File: src/rtl/inoutptr_oh_multi_if.sv
// Request/status bundle for the multi-lane one-hot ring pointer manager.
// The requester drives the master side; the pointer manager implements the slave side.
interface inoutptr_oh_multi_if #(
  parameter int SIZE      = 32,
  parameter int IN_WIDTH  = 2,
  parameter int OUT_WIDTH = 2
);
  localparam int IW = $clog2(IN_WIDTH + 1);
  localparam int OW = $clog2(OUT_WIDTH + 1);
  localparam int CW = $clog2(SIZE + 1);

  logic                      i_flush;
  logic [IW-1:0]             i_in_num;
  logic                      o_in_ready;
  logic [IN_WIDTH*SIZE-1:0]  o_in_ptr;
  logic [OW-1:0]             i_out_num;
  logic [OUT_WIDTH*SIZE-1:0] o_out_ptr;
  logic [CW-1:0]             o_count;
  logic [CW-1:0]             o_free_num;
  logic [SIZE-1:0]           o_valid_mask;
  logic                      o_full;
  logic                      o_empty;
  logic                      o_err;

  modport master (
    output i_flush, i_in_num, i_out_num,
    input  o_in_ready, o_in_ptr, o_out_ptr, o_count, o_free_num,
           o_valid_mask, o_full, o_empty, o_err
  );

  modport slave (
    input  i_flush, i_in_num, i_out_num,
    output o_in_ready, o_in_ptr, o_out_ptr, o_count, o_free_num,
           o_valid_mask, o_full, o_empty, o_err
  );
endinterface

File: src/rtl/inoutptr_oh_multi.sv
// Multi-lane one-hot circular pointer manager for a SIZE-entry ring: up to IN_WIDTH
// allocations and OUT_WIDTH retirements per cycle, with occupancy bitmap and flush.
module inoutptr_oh_multi #(
  parameter int SIZE      = 32,
  parameter int IN_WIDTH  = 2,
  parameter int OUT_WIDTH = 2
) (
  input  logic               i_clk,
  input  logic               i_reset_n,
  inoutptr_oh_multi_if.slave bus
);
  localparam int              CW      = $clog2(SIZE + 1);
  localparam logic [SIZE-1:0] PTR_RST = {{(SIZE-1){1'b0}}, 1'b1};
  localparam logic [CW-1:0]   SIZE_C  = CW'(SIZE);
  localparam logic [CW-1:0]   IN_MAX  = CW'(IN_WIDTH);
  localparam logic [CW-1:0]   OUT_MAX = CW'(OUT_WIDTH);

  function automatic logic [SIZE-1:0] rotl(input logic [SIZE-1:0] v, input int n);
    logic [2*SIZE-1:0] d;
    d = {v, v} << n;
    return d[2*SIZE-1:SIZE];
  endfunction

  logic [SIZE-1:0] in_ptr_q, in_ptr_d, out_ptr_q, out_ptr_d, mask_q, mask_d;
  logic [CW-1:0]   count_q, count_d, free_q, free_d;
  logic            full_q, full_d, empty_q, empty_d, err_q, err_d;

  logic [CW-1:0]             in_num_s, out_num_s;
  logic                      alloc_s, retire_s;
  logic [IN_WIDTH*SIZE-1:0]  in_lanes_s;
  logic [OUT_WIDTH*SIZE-1:0] out_lanes_s;
  logic [SIZE-1:0]           set_s, clr_s;

  assign in_num_s  = CW'(bus.i_in_num);
  assign out_num_s = CW'(bus.i_out_num);
  // Acceptance uses registered occupancy only, so same-cycle traffic never makes room.
  assign alloc_s   = (in_num_s != '0) && (in_num_s <= IN_MAX) && (in_num_s <= free_q);
  assign retire_s  = (out_num_s != '0) && (out_num_s <= OUT_MAX) && (out_num_s <= count_q);

  // Lane k addresses the entry k steps past its base pointer; requested lanes form the masks.
  always_comb begin
    in_lanes_s  = '0;
    out_lanes_s = '0;
    set_s       = '0;
    clr_s       = '0;
    for (int k = 0; k < IN_WIDTH; k++) begin
      in_lanes_s[k*SIZE +: SIZE] = rotl(in_ptr_q, k);
      set_s = set_s | ((k < int'(bus.i_in_num)) ? rotl(in_ptr_q, k) : '0);
    end
    for (int k = 0; k < OUT_WIDTH; k++) begin
      out_lanes_s[k*SIZE +: SIZE] = rotl(out_ptr_q, k);
      clr_s = clr_s | ((k < int'(bus.i_out_num)) ? rotl(out_ptr_q, k) : '0);
    end
  end

  // Next-state: flush wins, otherwise allocate and retire sides update independently.
  always_comb begin
    in_ptr_d  = in_ptr_q;
    out_ptr_d = out_ptr_q;
    count_d   = count_q;
    mask_d    = mask_q;
    err_d     = 1'b0;
    if (bus.i_flush) begin
      in_ptr_d  = PTR_RST;
      out_ptr_d = PTR_RST;
      count_d   = '0;
      mask_d    = '0;
      err_d     = 1'b0;
    end else begin
      in_ptr_d  = alloc_s  ? rotl(in_ptr_q, int'(bus.i_in_num))   : in_ptr_q;
      out_ptr_d = retire_s ? rotl(out_ptr_q, int'(bus.i_out_num)) : out_ptr_q;
      count_d   = count_q + (alloc_s ? in_num_s : '0) - (retire_s ? out_num_s : '0);
      mask_d    = (mask_q | (alloc_s ? set_s : '0)) & ~(retire_s ? clr_s : '0);
      err_d     = ((in_num_s != '0) && !alloc_s) || ((out_num_s != '0) && !retire_s);
    end
    free_d  = SIZE_C - count_d;
    full_d  = (count_d == SIZE_C);
    empty_d = (count_d == '0);
  end

  // State and registered status outputs.
  always_ff @(posedge i_clk or negedge i_reset_n) begin
    if (!i_reset_n) begin
      in_ptr_q  <= PTR_RST;
      out_ptr_q <= PTR_RST;
      count_q   <= '0;
      free_q    <= SIZE_C;
      mask_q    <= '0;
      full_q    <= 1'b0;
      empty_q   <= 1'b1;
      err_q     <= 1'b0;
    end else begin
      in_ptr_q  <= in_ptr_d;
      out_ptr_q <= out_ptr_d;
      count_q   <= count_d;
      free_q    <= free_d;
      mask_q    <= mask_d;
      full_q    <= full_d;
      empty_q   <= empty_d;
      err_q     <= err_d;
    end
  end

  assign bus.o_in_ready   = (in_num_s <= free_q);
  assign bus.o_in_ptr     = in_lanes_s;
  assign bus.o_out_ptr    = out_lanes_s;
  assign bus.o_count      = count_q;
  assign bus.o_free_num   = free_q;
  assign bus.o_valid_mask = mask_q;
  assign bus.o_full       = full_q;
  assign bus.o_empty      = empty_q;
  assign bus.o_err        = err_q;

  inoutptr_oh_multi_chk #(.SIZE(SIZE)) u_chk (
    .i_clk     (i_clk),
    .i_reset_n (i_reset_n),
    .i_in_ptr  (in_ptr_q),
    .i_out_ptr (out_ptr_q),
    .i_count   (count_q),
    .i_mask    (mask_q),
    .i_full    (full_q),
    .i_empty   (empty_q)
  );
endmodule

// Structural invariants of the ring state.
module inoutptr_oh_multi_chk #(
  parameter int SIZE = 32
) (
  input logic                       i_clk,
  input logic                       i_reset_n,
  input logic [SIZE-1:0]            i_in_ptr,
  input logic [SIZE-1:0]            i_out_ptr,
  input logic [$clog2(SIZE+1)-1:0]  i_count,
  input logic [SIZE-1:0]            i_mask,
  input logic                       i_full,
  input logic                       i_empty
);
  function automatic logic [SIZE-1:0] rotl(input logic [SIZE-1:0] v, input int n);
    logic [2*SIZE-1:0] d;
    d = {v, v} << n;
    return d[2*SIZE-1:SIZE];
  endfunction

  a_popcount: assert property (@(posedge i_clk) disable iff (!i_reset_n)
    $countones(i_mask) == int'(i_count));
  a_ptr_gap: assert property (@(posedge i_clk) disable iff (!i_reset_n)
    i_in_ptr == rotl(i_out_ptr, int'(i_count)));
  a_full_empty: assert property (@(posedge i_clk) disable iff (!i_reset_n)
    !(i_full && i_empty));
  a_onehot: assert property (@(posedge i_clk) disable iff (!i_reset_n)
    $onehot(i_in_ptr) && $onehot(i_out_ptr));
endmodule

File: src/flat_wrapper.sv
// flat-port wrapper written by rule: the top's interface ports become plain ports
module inoutptr_oh_multi_flat 
#(
  parameter int SIZE      = 32,
  parameter int IN_WIDTH  = 2,
  parameter int OUT_WIDTH = 2
)
  (i_clk, i_reset_n, bus_i_flush, bus_i_in_num, bus_i_out_num, bus_o_in_ready, bus_o_in_ptr, bus_o_out_ptr, bus_o_count, bus_o_free_num, bus_o_valid_mask, bus_o_full, bus_o_empty, bus_o_err);
  inoutptr_oh_multi_if #(.SIZE(SIZE), .IN_WIDTH(IN_WIDTH), .OUT_WIDTH(OUT_WIDTH)) bus_i ();
  input  logic i_clk;
  input  logic i_reset_n;
  input wire logic [$bits(bus_i.i_flush)-1:0] bus_i_flush;
  input wire logic [$bits(bus_i.i_in_num)-1:0] bus_i_in_num;
  input wire logic [$bits(bus_i.i_out_num)-1:0] bus_i_out_num;
  output wire logic [$bits(bus_i.o_in_ready)-1:0] bus_o_in_ready;
  output wire logic [$bits(bus_i.o_in_ptr)-1:0] bus_o_in_ptr;
  output wire logic [$bits(bus_i.o_out_ptr)-1:0] bus_o_out_ptr;
  output wire logic [$bits(bus_i.o_count)-1:0] bus_o_count;
  output wire logic [$bits(bus_i.o_free_num)-1:0] bus_o_free_num;
  output wire logic [$bits(bus_i.o_valid_mask)-1:0] bus_o_valid_mask;
  output wire logic [$bits(bus_i.o_full)-1:0] bus_o_full;
  output wire logic [$bits(bus_i.o_empty)-1:0] bus_o_empty;
  output wire logic [$bits(bus_i.o_err)-1:0] bus_o_err;
  assign bus_i.i_flush = bus_i_flush;
  assign bus_i.i_in_num = bus_i_in_num;
  assign bus_i.i_out_num = bus_i_out_num;
  assign bus_o_in_ready = bus_i.o_in_ready;
  assign bus_o_in_ptr = bus_i.o_in_ptr;
  assign bus_o_out_ptr = bus_i.o_out_ptr;
  assign bus_o_count = bus_i.o_count;
  assign bus_o_free_num = bus_i.o_free_num;
  assign bus_o_valid_mask = bus_i.o_valid_mask;
  assign bus_o_full = bus_i.o_full;
  assign bus_o_empty = bus_i.o_empty;
  assign bus_o_err = bus_i.o_err;
  inoutptr_oh_multi #(.SIZE(SIZE), .IN_WIDTH(IN_WIDTH), .OUT_WIDTH(OUT_WIDTH)) u_core (.i_clk(i_clk), .i_reset_n(i_reset_n), .bus(bus_i));
endmodule
File: config.mk
export PLATFORM = ihp-sg13g2
export DESIGN_NAME = inoutptr_oh_multi_flat
export DESIGN_NICKNAME = d
export VERILOG_FILES = /design/src/rtl/inoutptr_oh_multi_if.sv /design/src/rtl/inoutptr_oh_multi.sv /design/src/flat_wrapper.sv
export SDC_FILE = /design/constraint.sdc
export NUM_CORES = 1
export LEC_CHECK = 0
export ABC_AREA = 0
export BUFFER_PORTS_ARGS = -buffer_cell sg13g2_buf_2
export CORE_ASPECT_RATIO = 2
export CORE_UTILIZATION = 45
export DETAILED_ROUTE_END_ITERATION = 12
export GPL_ROUTABILITY_DRIVEN = 0
export PLACE_DENSITY = 0.69
export SYNTH_ARGS = -nofsm -noshare
export SYNTH_HDL_FRONTEND = slang
export SYNTH_HIERARCHICAL = 1
export SYNTH_SLANG_ARGS = --single-unit
File: constraint.sdc
create_clock -name i_clk -period 1.5 [get_ports i_clk]
set_input_delay 0.075 -clock i_clk [delete_from_list [all_inputs] [get_ports i_clk]]
set_output_delay 0.075 -clock i_clk [all_outputs]
set_load 0.01 [all_outputs]
==> impl_metrics.ini, run 1 <==
[cells_and_area]
instances_no_fill = 1145
final_cell_mix = buf_2 (202), buf_1 (200), dfrbpq_1 (105)
nNetsFinal = 1139
final_area_um2 = 17400
syn2layout_area_growth_pct = 29.1
n_antenna_cell = 0
layout_commonest_cell = buf_2
layout-drive-gt1-share_pct = 31.5
utilization_pct = 59.0

[grt]
grt_antenna_before_repair = 0
grt_pass1_wl_um = 46700
grt_util_all_layers_pct = 9.28
grt.overflow.total = 0
grt_pass1_vias = 6736
grt_max_degree = 17

[placement]
numPortBuffers = 182
post-dp-hpwl_um = 24900
dpl_cell_area_um2 = 15400
placed_cells = 1087
place_ws_ps = -174

[min_path]
hold_class = in -> async

[setup_path]
cp_max_fo = 4
crit_top_cell = buf_2
cp.depth = 12
path_buf_inv = 3
path_class = reg -> reg
endpoint_kind = flop
ff2ff_setup_slack_ps = -240
timing.reg2reg.worst_path_depth = 12
cp.required_ps = 1680
slowest_stage = or3_1
cp_cell_sequence = nor2b_2, buf_2, buf_1, and3_1, nor2_2, o21ai_1, buf_2, nand3_1, or3_1, a21o_1, a21o_2, xnor2_1
crit_family = simple AND/OR/NAND/NOR gates
cp_slowest_stage_delay_ps = 190
critPathLaunchType = flop
cp.arrival_ps = 1920

[timing]
slew_headroom_pct = 85.0
fin_setup_tns_ps = -2540
rsz0062_at_grt = true
final_hold_viol_count = 0
setup_ws_ps = -237
fin_crit_ps = 1740
fin_skew_ps = 8.88
fmax_ghz = 0.576
maxSlewViolCount = 0
worst-slew-pin-transition_ps = 375
setup_viol = 59
final.period_utilization_pct = 116
drv_fanout = 1

[outcome]
violations = fanout limit, setup timing
status = finished, violations left

[detailed_routing]
drt_wl_total_um = 32100
firstDrtPassIters = 5
ant_nets = 0
drt-initial-drc-count = 507
vias = 7062
viasPerCell = 6.17
post_drt_wl_per_cell_um = 28.1
drc = 0

[synthesis]
syn_area_um2 = 13500
synth.distinct_cells = 37
synth.net_count = 879
synth-seq-area-share_pct = 40.0
synth_cells = 872
yosysWarnings = 4
ys_ff_latch = 110
syn-mean-instance-area_um2 = 15.5

[floorplan]
die_w_um = 157
start_util_pct = 45.7
nWellTaps = 0
die_area_um2 = 44000
core_area_um2 = 29500
core.rowCount = 64
boundaryPins = 183
die_h_um = 280

[run]
drv_cap = 0

[cts]
cts-root-buf = buf_8
clk_latency_ps = 300
cts_buffers = 17
clock_path_buffers = 2
cts_sinks = 110
cts_tree = done
htreeDepth = 4
clk_pin_slew_worst_paths_ps = 30

[power_and_ir_drop]
power_per_cell_area_nw_per_um2 = 567
irDropWorstVdd_v = 0.0162
p_leak_nw = 874
cells in the mapped netlist:
cell type	number	area (um^2)
o21ai_1	43	390
and2_1	10	90.7
nand2_2	1	10.9
buf_4	3	43.5
nand4_1	2	21.8
and3_1	2	25.4
nor2_1	70	508
nor3_1	3	27.2
dfrbpq_1	110	5390
a21o_2	1	14.5
or3_1	3	38.1
nor4_1	1	10.9
nand3_1	15	136
a221oi_1	9	131
nand2b_1	5	45.4
nand2b_2	1	14.5
a21oi_1	145	1320
mux2_1	11	200
nor2b_2	1	12.7
xnor2_1	8	116
and4_1	2	29.0
a22oi_1	3	32.5
buf_1	166	1200
nand2_1	132	958
or2_1	7	63.5
mux2_2	3	59.9
buf_8	6	142
or4_2	2	32.7
nor2_2	2	21.8
nor3_2	1	16.3
xor2_1	4	58.1
inv_1	10	54.4
nor2b_1	2	18.1
buf_2	4	36.3
a21o_1	33	419
mux4_1	46	1750
inv_2	5	36.3
kinds of logic (layout without fill, tap and decap cells):
logic type      Yosys count  in the layout  synth area share (%)
compound gates          234            234                  17.1
flops                   110            110                  40.0
buf+inv                 194            467                  11.3
mux                      60             60                  14.9
xor+xnor                 12             12                  1.29
simple gates            262            262                  15.4
timing repair:
item | in CTS | in global routing
pin swaps | 9 | 42
endpoints found under the hold margin | 4 | 0
setup endpoints to repair | 52 | 96
gates resized for setup | 10 | 138
setup buffers | 6 | 21
hold buffers | 2 | 0
worst paths after layout:
path | start | to
max reg2reg | u_core/bus.o_free_num[5] | u_core/bus.o_free_num[5]
max in group asynchronous | i_reset_n | u_core/out_ptr_q[7]
max | u_core/bus.o_free_num[5] | u_core/bus.o_free_num[5]
min | i_reset_n | u_core/bus.o_valid_mask[24]
min in group i_clk | bus_i_in_num[1] | u_core/bus.o_err
min reg2reg | u_core/bus.o_valid_mask[15] | u_core/bus.o_valid_mask[15]
final cells by class:
cell class,instances,area (um^2)
clock inverter,2,10.9
clock buffer,30,844
sequential,110,5400
timing repair buffer,420,4060
multi-input combinational,568,6990
fill,1583,12100
inverter,15,90.7
sequential cells by signal, summed over array words and instances, names as in the netlist:
| name | count |
|---|---|
| u_core/bus.o_count | 5 |
| u_core/in_ptr_q | 32 |
| u_core/out_ptr_q | 32 |
| u_core/bus.o_empty | 1 |
| u_core/bus.o_err | 1 |
| u_core/bus.o_full | 1 |
| u_core/bus.o_valid_mask | 32 |
| u_core/bus.o_free_num | 6 |
power breakdown:
part	switching [mW]	total, mW	internal (mW)
Sequential	0.129	4.44	4.31
Combinational	1.46	2.86	1.40
Clock	0.864	2.56	1.70
Total	2.45	9.86	7.41
per-stage QoR:
stage / total power [mW] / hold WS (ps)
after floorplan: 5.97 / 172
after global placement: 6.79 / 274
after detailed placement: 6.83 / 279
after CTS: 9.46 / 48.7
after global routing: 10.3 / 48.8
final: 9.86 / 75.4
per-layer routing:
layer   routed length, um  track usage [%]
Metal5                 11                0
Metal3              12900             13.1
Metal2              17800             25.0
Metal4               1470            0.121
No activity file was read; power rests on OpenSTA's default activity.
==> run 2, diff against run 1 <==
--- a/config.mk
+++ b/config.mk
@@ -7,11 +7,10 @@
 export LEC_CHECK = 0
 export ABC_AREA = 0
 export BUFFER_PORTS_ARGS = -buffer_cell sg13g2_buf_2
-export CORE_ASPECT_RATIO = 2
 export CORE_UTILIZATION = 45
 export DETAILED_ROUTE_END_ITERATION = 12
 export GPL_ROUTABILITY_DRIVEN = 0
-export PLACE_DENSITY = 0.69
+export PLACE_DENSITY_LB_ADDON = 0.15
 export SYNTH_ARGS = -nofsm -noshare
 export SYNTH_HDL_FRONTEND = slang
 export SYNTH_HIERARCHICAL = 1
==> impl_metrics.ini, run 2 (synthesis gave the netlist of run 1 again) <==
[outcome]
status = finished, violations left
violations = fanout limit, setup timing

[detailed_routing]
post_drt_wl_per_cell_um = 28.3
viasPerCell = 6.05
drc = 0
firstDrtPassIters = 4
ant_nets = 0
vias = 6939
route.metal3.wl_um = 14900
drt-initial-drc-count = 381
metal2Wirelength_um = 16700
dr_wl_metal4_um = 781
drt_wl_total_um = 32400

[power_and_ir_drop]
power_per_cell_area_nw_per_um2 = 569
irDropWorstVdd_v = 0.0121
p_leak_nw = 859

[cells_and_area]
seqCellArea_um2 = 5400
multi_input_area_um2 = 7050
layout-drive-gt1-share_pct = 33.5
layout_commonest_cell = buf_2
n_antenna_cell = 0
final_area_um2 = 17500
fill_cells = 1564
nNetsFinal = 1141
syn2layout_area_growth_pct = 29.8
final_cell_mix = buf_2 (213), buf_1 (192), dfrbpq_1 (105)

[setup_path]
cp_slowest_stage_delay_ps = 200
slowest_stage = mux2_2
path_class = reg -> reg
cp.arrival_ps = 1900
timing.reg2reg.worst_path_depth = 12
endpoint_kind = flop
cp.required_ps = 1680
critPathLaunchType = flop
cp_cell_sequence = nor2_2, buf_1, and2_1, a221oi_1, buf_2, o21ai_1, a22oi_1, buf_2, a22oi_1, mux2_2, a21o_2, xnor2_1
cp_max_fo = 4

[grt]
grt_pass1_wl_um = 48100
grt_util_metal4_pct = 0.0615
grt_util_all_layers_pct = 9.60
grt.overflow.total = 0
metal2_usage_pct = 23.0
grt_pass1_vias = 7277
grt_util_metal3_pct = 16.0
grt_antenna_before_repair = 0
top_usage_layer = Metal2
grt_max_degree = 17

[placement]
numPortBuffers = 182
dpl_cell_area_um2 = 15500
post-dp-hpwl_um = 25300
place_ws_ps = -266

[floorplan]
boundaryPins = 183
die_w_um = 208
start_util_pct = 46.0
die_area_um2 = 43300
die_h_um = 208
core_area_um2 = 29300
core.rowCount = 45
nWellTaps = 0

[min_path]
hold_class = in -> async

[timing]
fmax_ghz = 0.583
rsz0062_at_grt = true
fin_crit_ps = 1720
maxSlewViolCount = 0
setup_viol = 67
final.period_utilization_pct = 114
fin_setup_tns_ps = -3220
drv_fanout = 1
worst-slew-pin-transition_ps = 356
setup_ws_ps = -216
final_hold_viol_count = 0
fin_skew_ps = 3.91
slew_headroom_pct = 85.8

[cts]
cts_sinks = 110
cts-root-buf = buf_8
cts_buffers = 17
cts_tree = done
clk_latency_ps = 300
htreeDepth = 4
clk_pin_slew_worst_paths_ps = 30
clock_path_buffers = 2

[run]
drv_cap = 0
run 2: cell types whose count changed in the layout (fill, tap and decap cells not counted), moves of 5 or more:
cell,delta
a21oi_2,+6
nor2_2,+5
nor2_1,-5
buf_1,-8
buf_2,+11
nand2_1,-5
a21oi_1,-6
nand2_2,+5
buf_8,+6
buf_4,-6
run 2: final cells by class:
type,instances,share of cell area [%]
Clock buffer,29,4.78
Clock inverter,2,0.0622
Inverter,15,0.519
Multi-Input combinational cell,568,40.3
Sequential cell,110,30.9
Timing Repair Buffer,422,23.5
run 2: metrics by stage:
step	hold WS (ps)	utilization, %	std cells	total power, mW
floorplan	172	-	872	5.97
global placement	279	52.8	1096	6.85
detailed placement	278	52.8	1097	6.91
CTS	37.2	56.1	1140	9.56
global route	32.3	59.7	1146	10.3
finish	51.7	59.7	1146	9.94
run 2: what timing repair did:
item | in CTS | in global routing
setup buffers | 11 | 6
pin swaps | 15 | 43
resized for setup | 8 | 158
setup endpoints to repair | 48 | 94
hold buffers | 1 | 0
hold endpoints to repair | 1 | 0
run 2: worst paths after layout:
check	end	slack, ps	startpoint
worst max-delay path	u_core/bus.o_free_num[5]	-220	u_core/bus.o_free_num[2]
worst min-delay path	u_core/bus.o_valid_mask[29]	50	i_reset_n
worst max register to register	u_core/bus.o_free_num[5]	-220	u_core/bus.o_free_num[2]
worst min register to register	u_core/bus.o_valid_mask[29]	280	u_core/bus.o_valid_mask[29]
max in group asynchronous	u_core/out_ptr_q[18]	910	i_reset_n
min in group i_clk	u_core/bus.o_valid_mask[1]	80	bus_i_flush
run 2: worst max-delay path, delay by kind of cell (launching register included):
kind	cells	cell delay, ps
AO/OA/AOI/OAI	5	580
buffers and inverters	3	340
AND/OR/NAND/NOR	2	200
multiplexers	1	200
flip-flops	1	180
XOR/XNOR	1	90
run 2: metal layers:
metal   vias up  part of all wire [%]
Metal1     3586                     -
Metal2     3221                    52
Metal3      132                    46
Metal4        0                   2.4
Metal5        -                     0
run 2: report_power, final:
part,internal [mW],switching [mW],total (mW)
combinational,1.45,1.47,2.92
clock,1.69,0.886,2.58
sequential,4.31,0.135,4.44
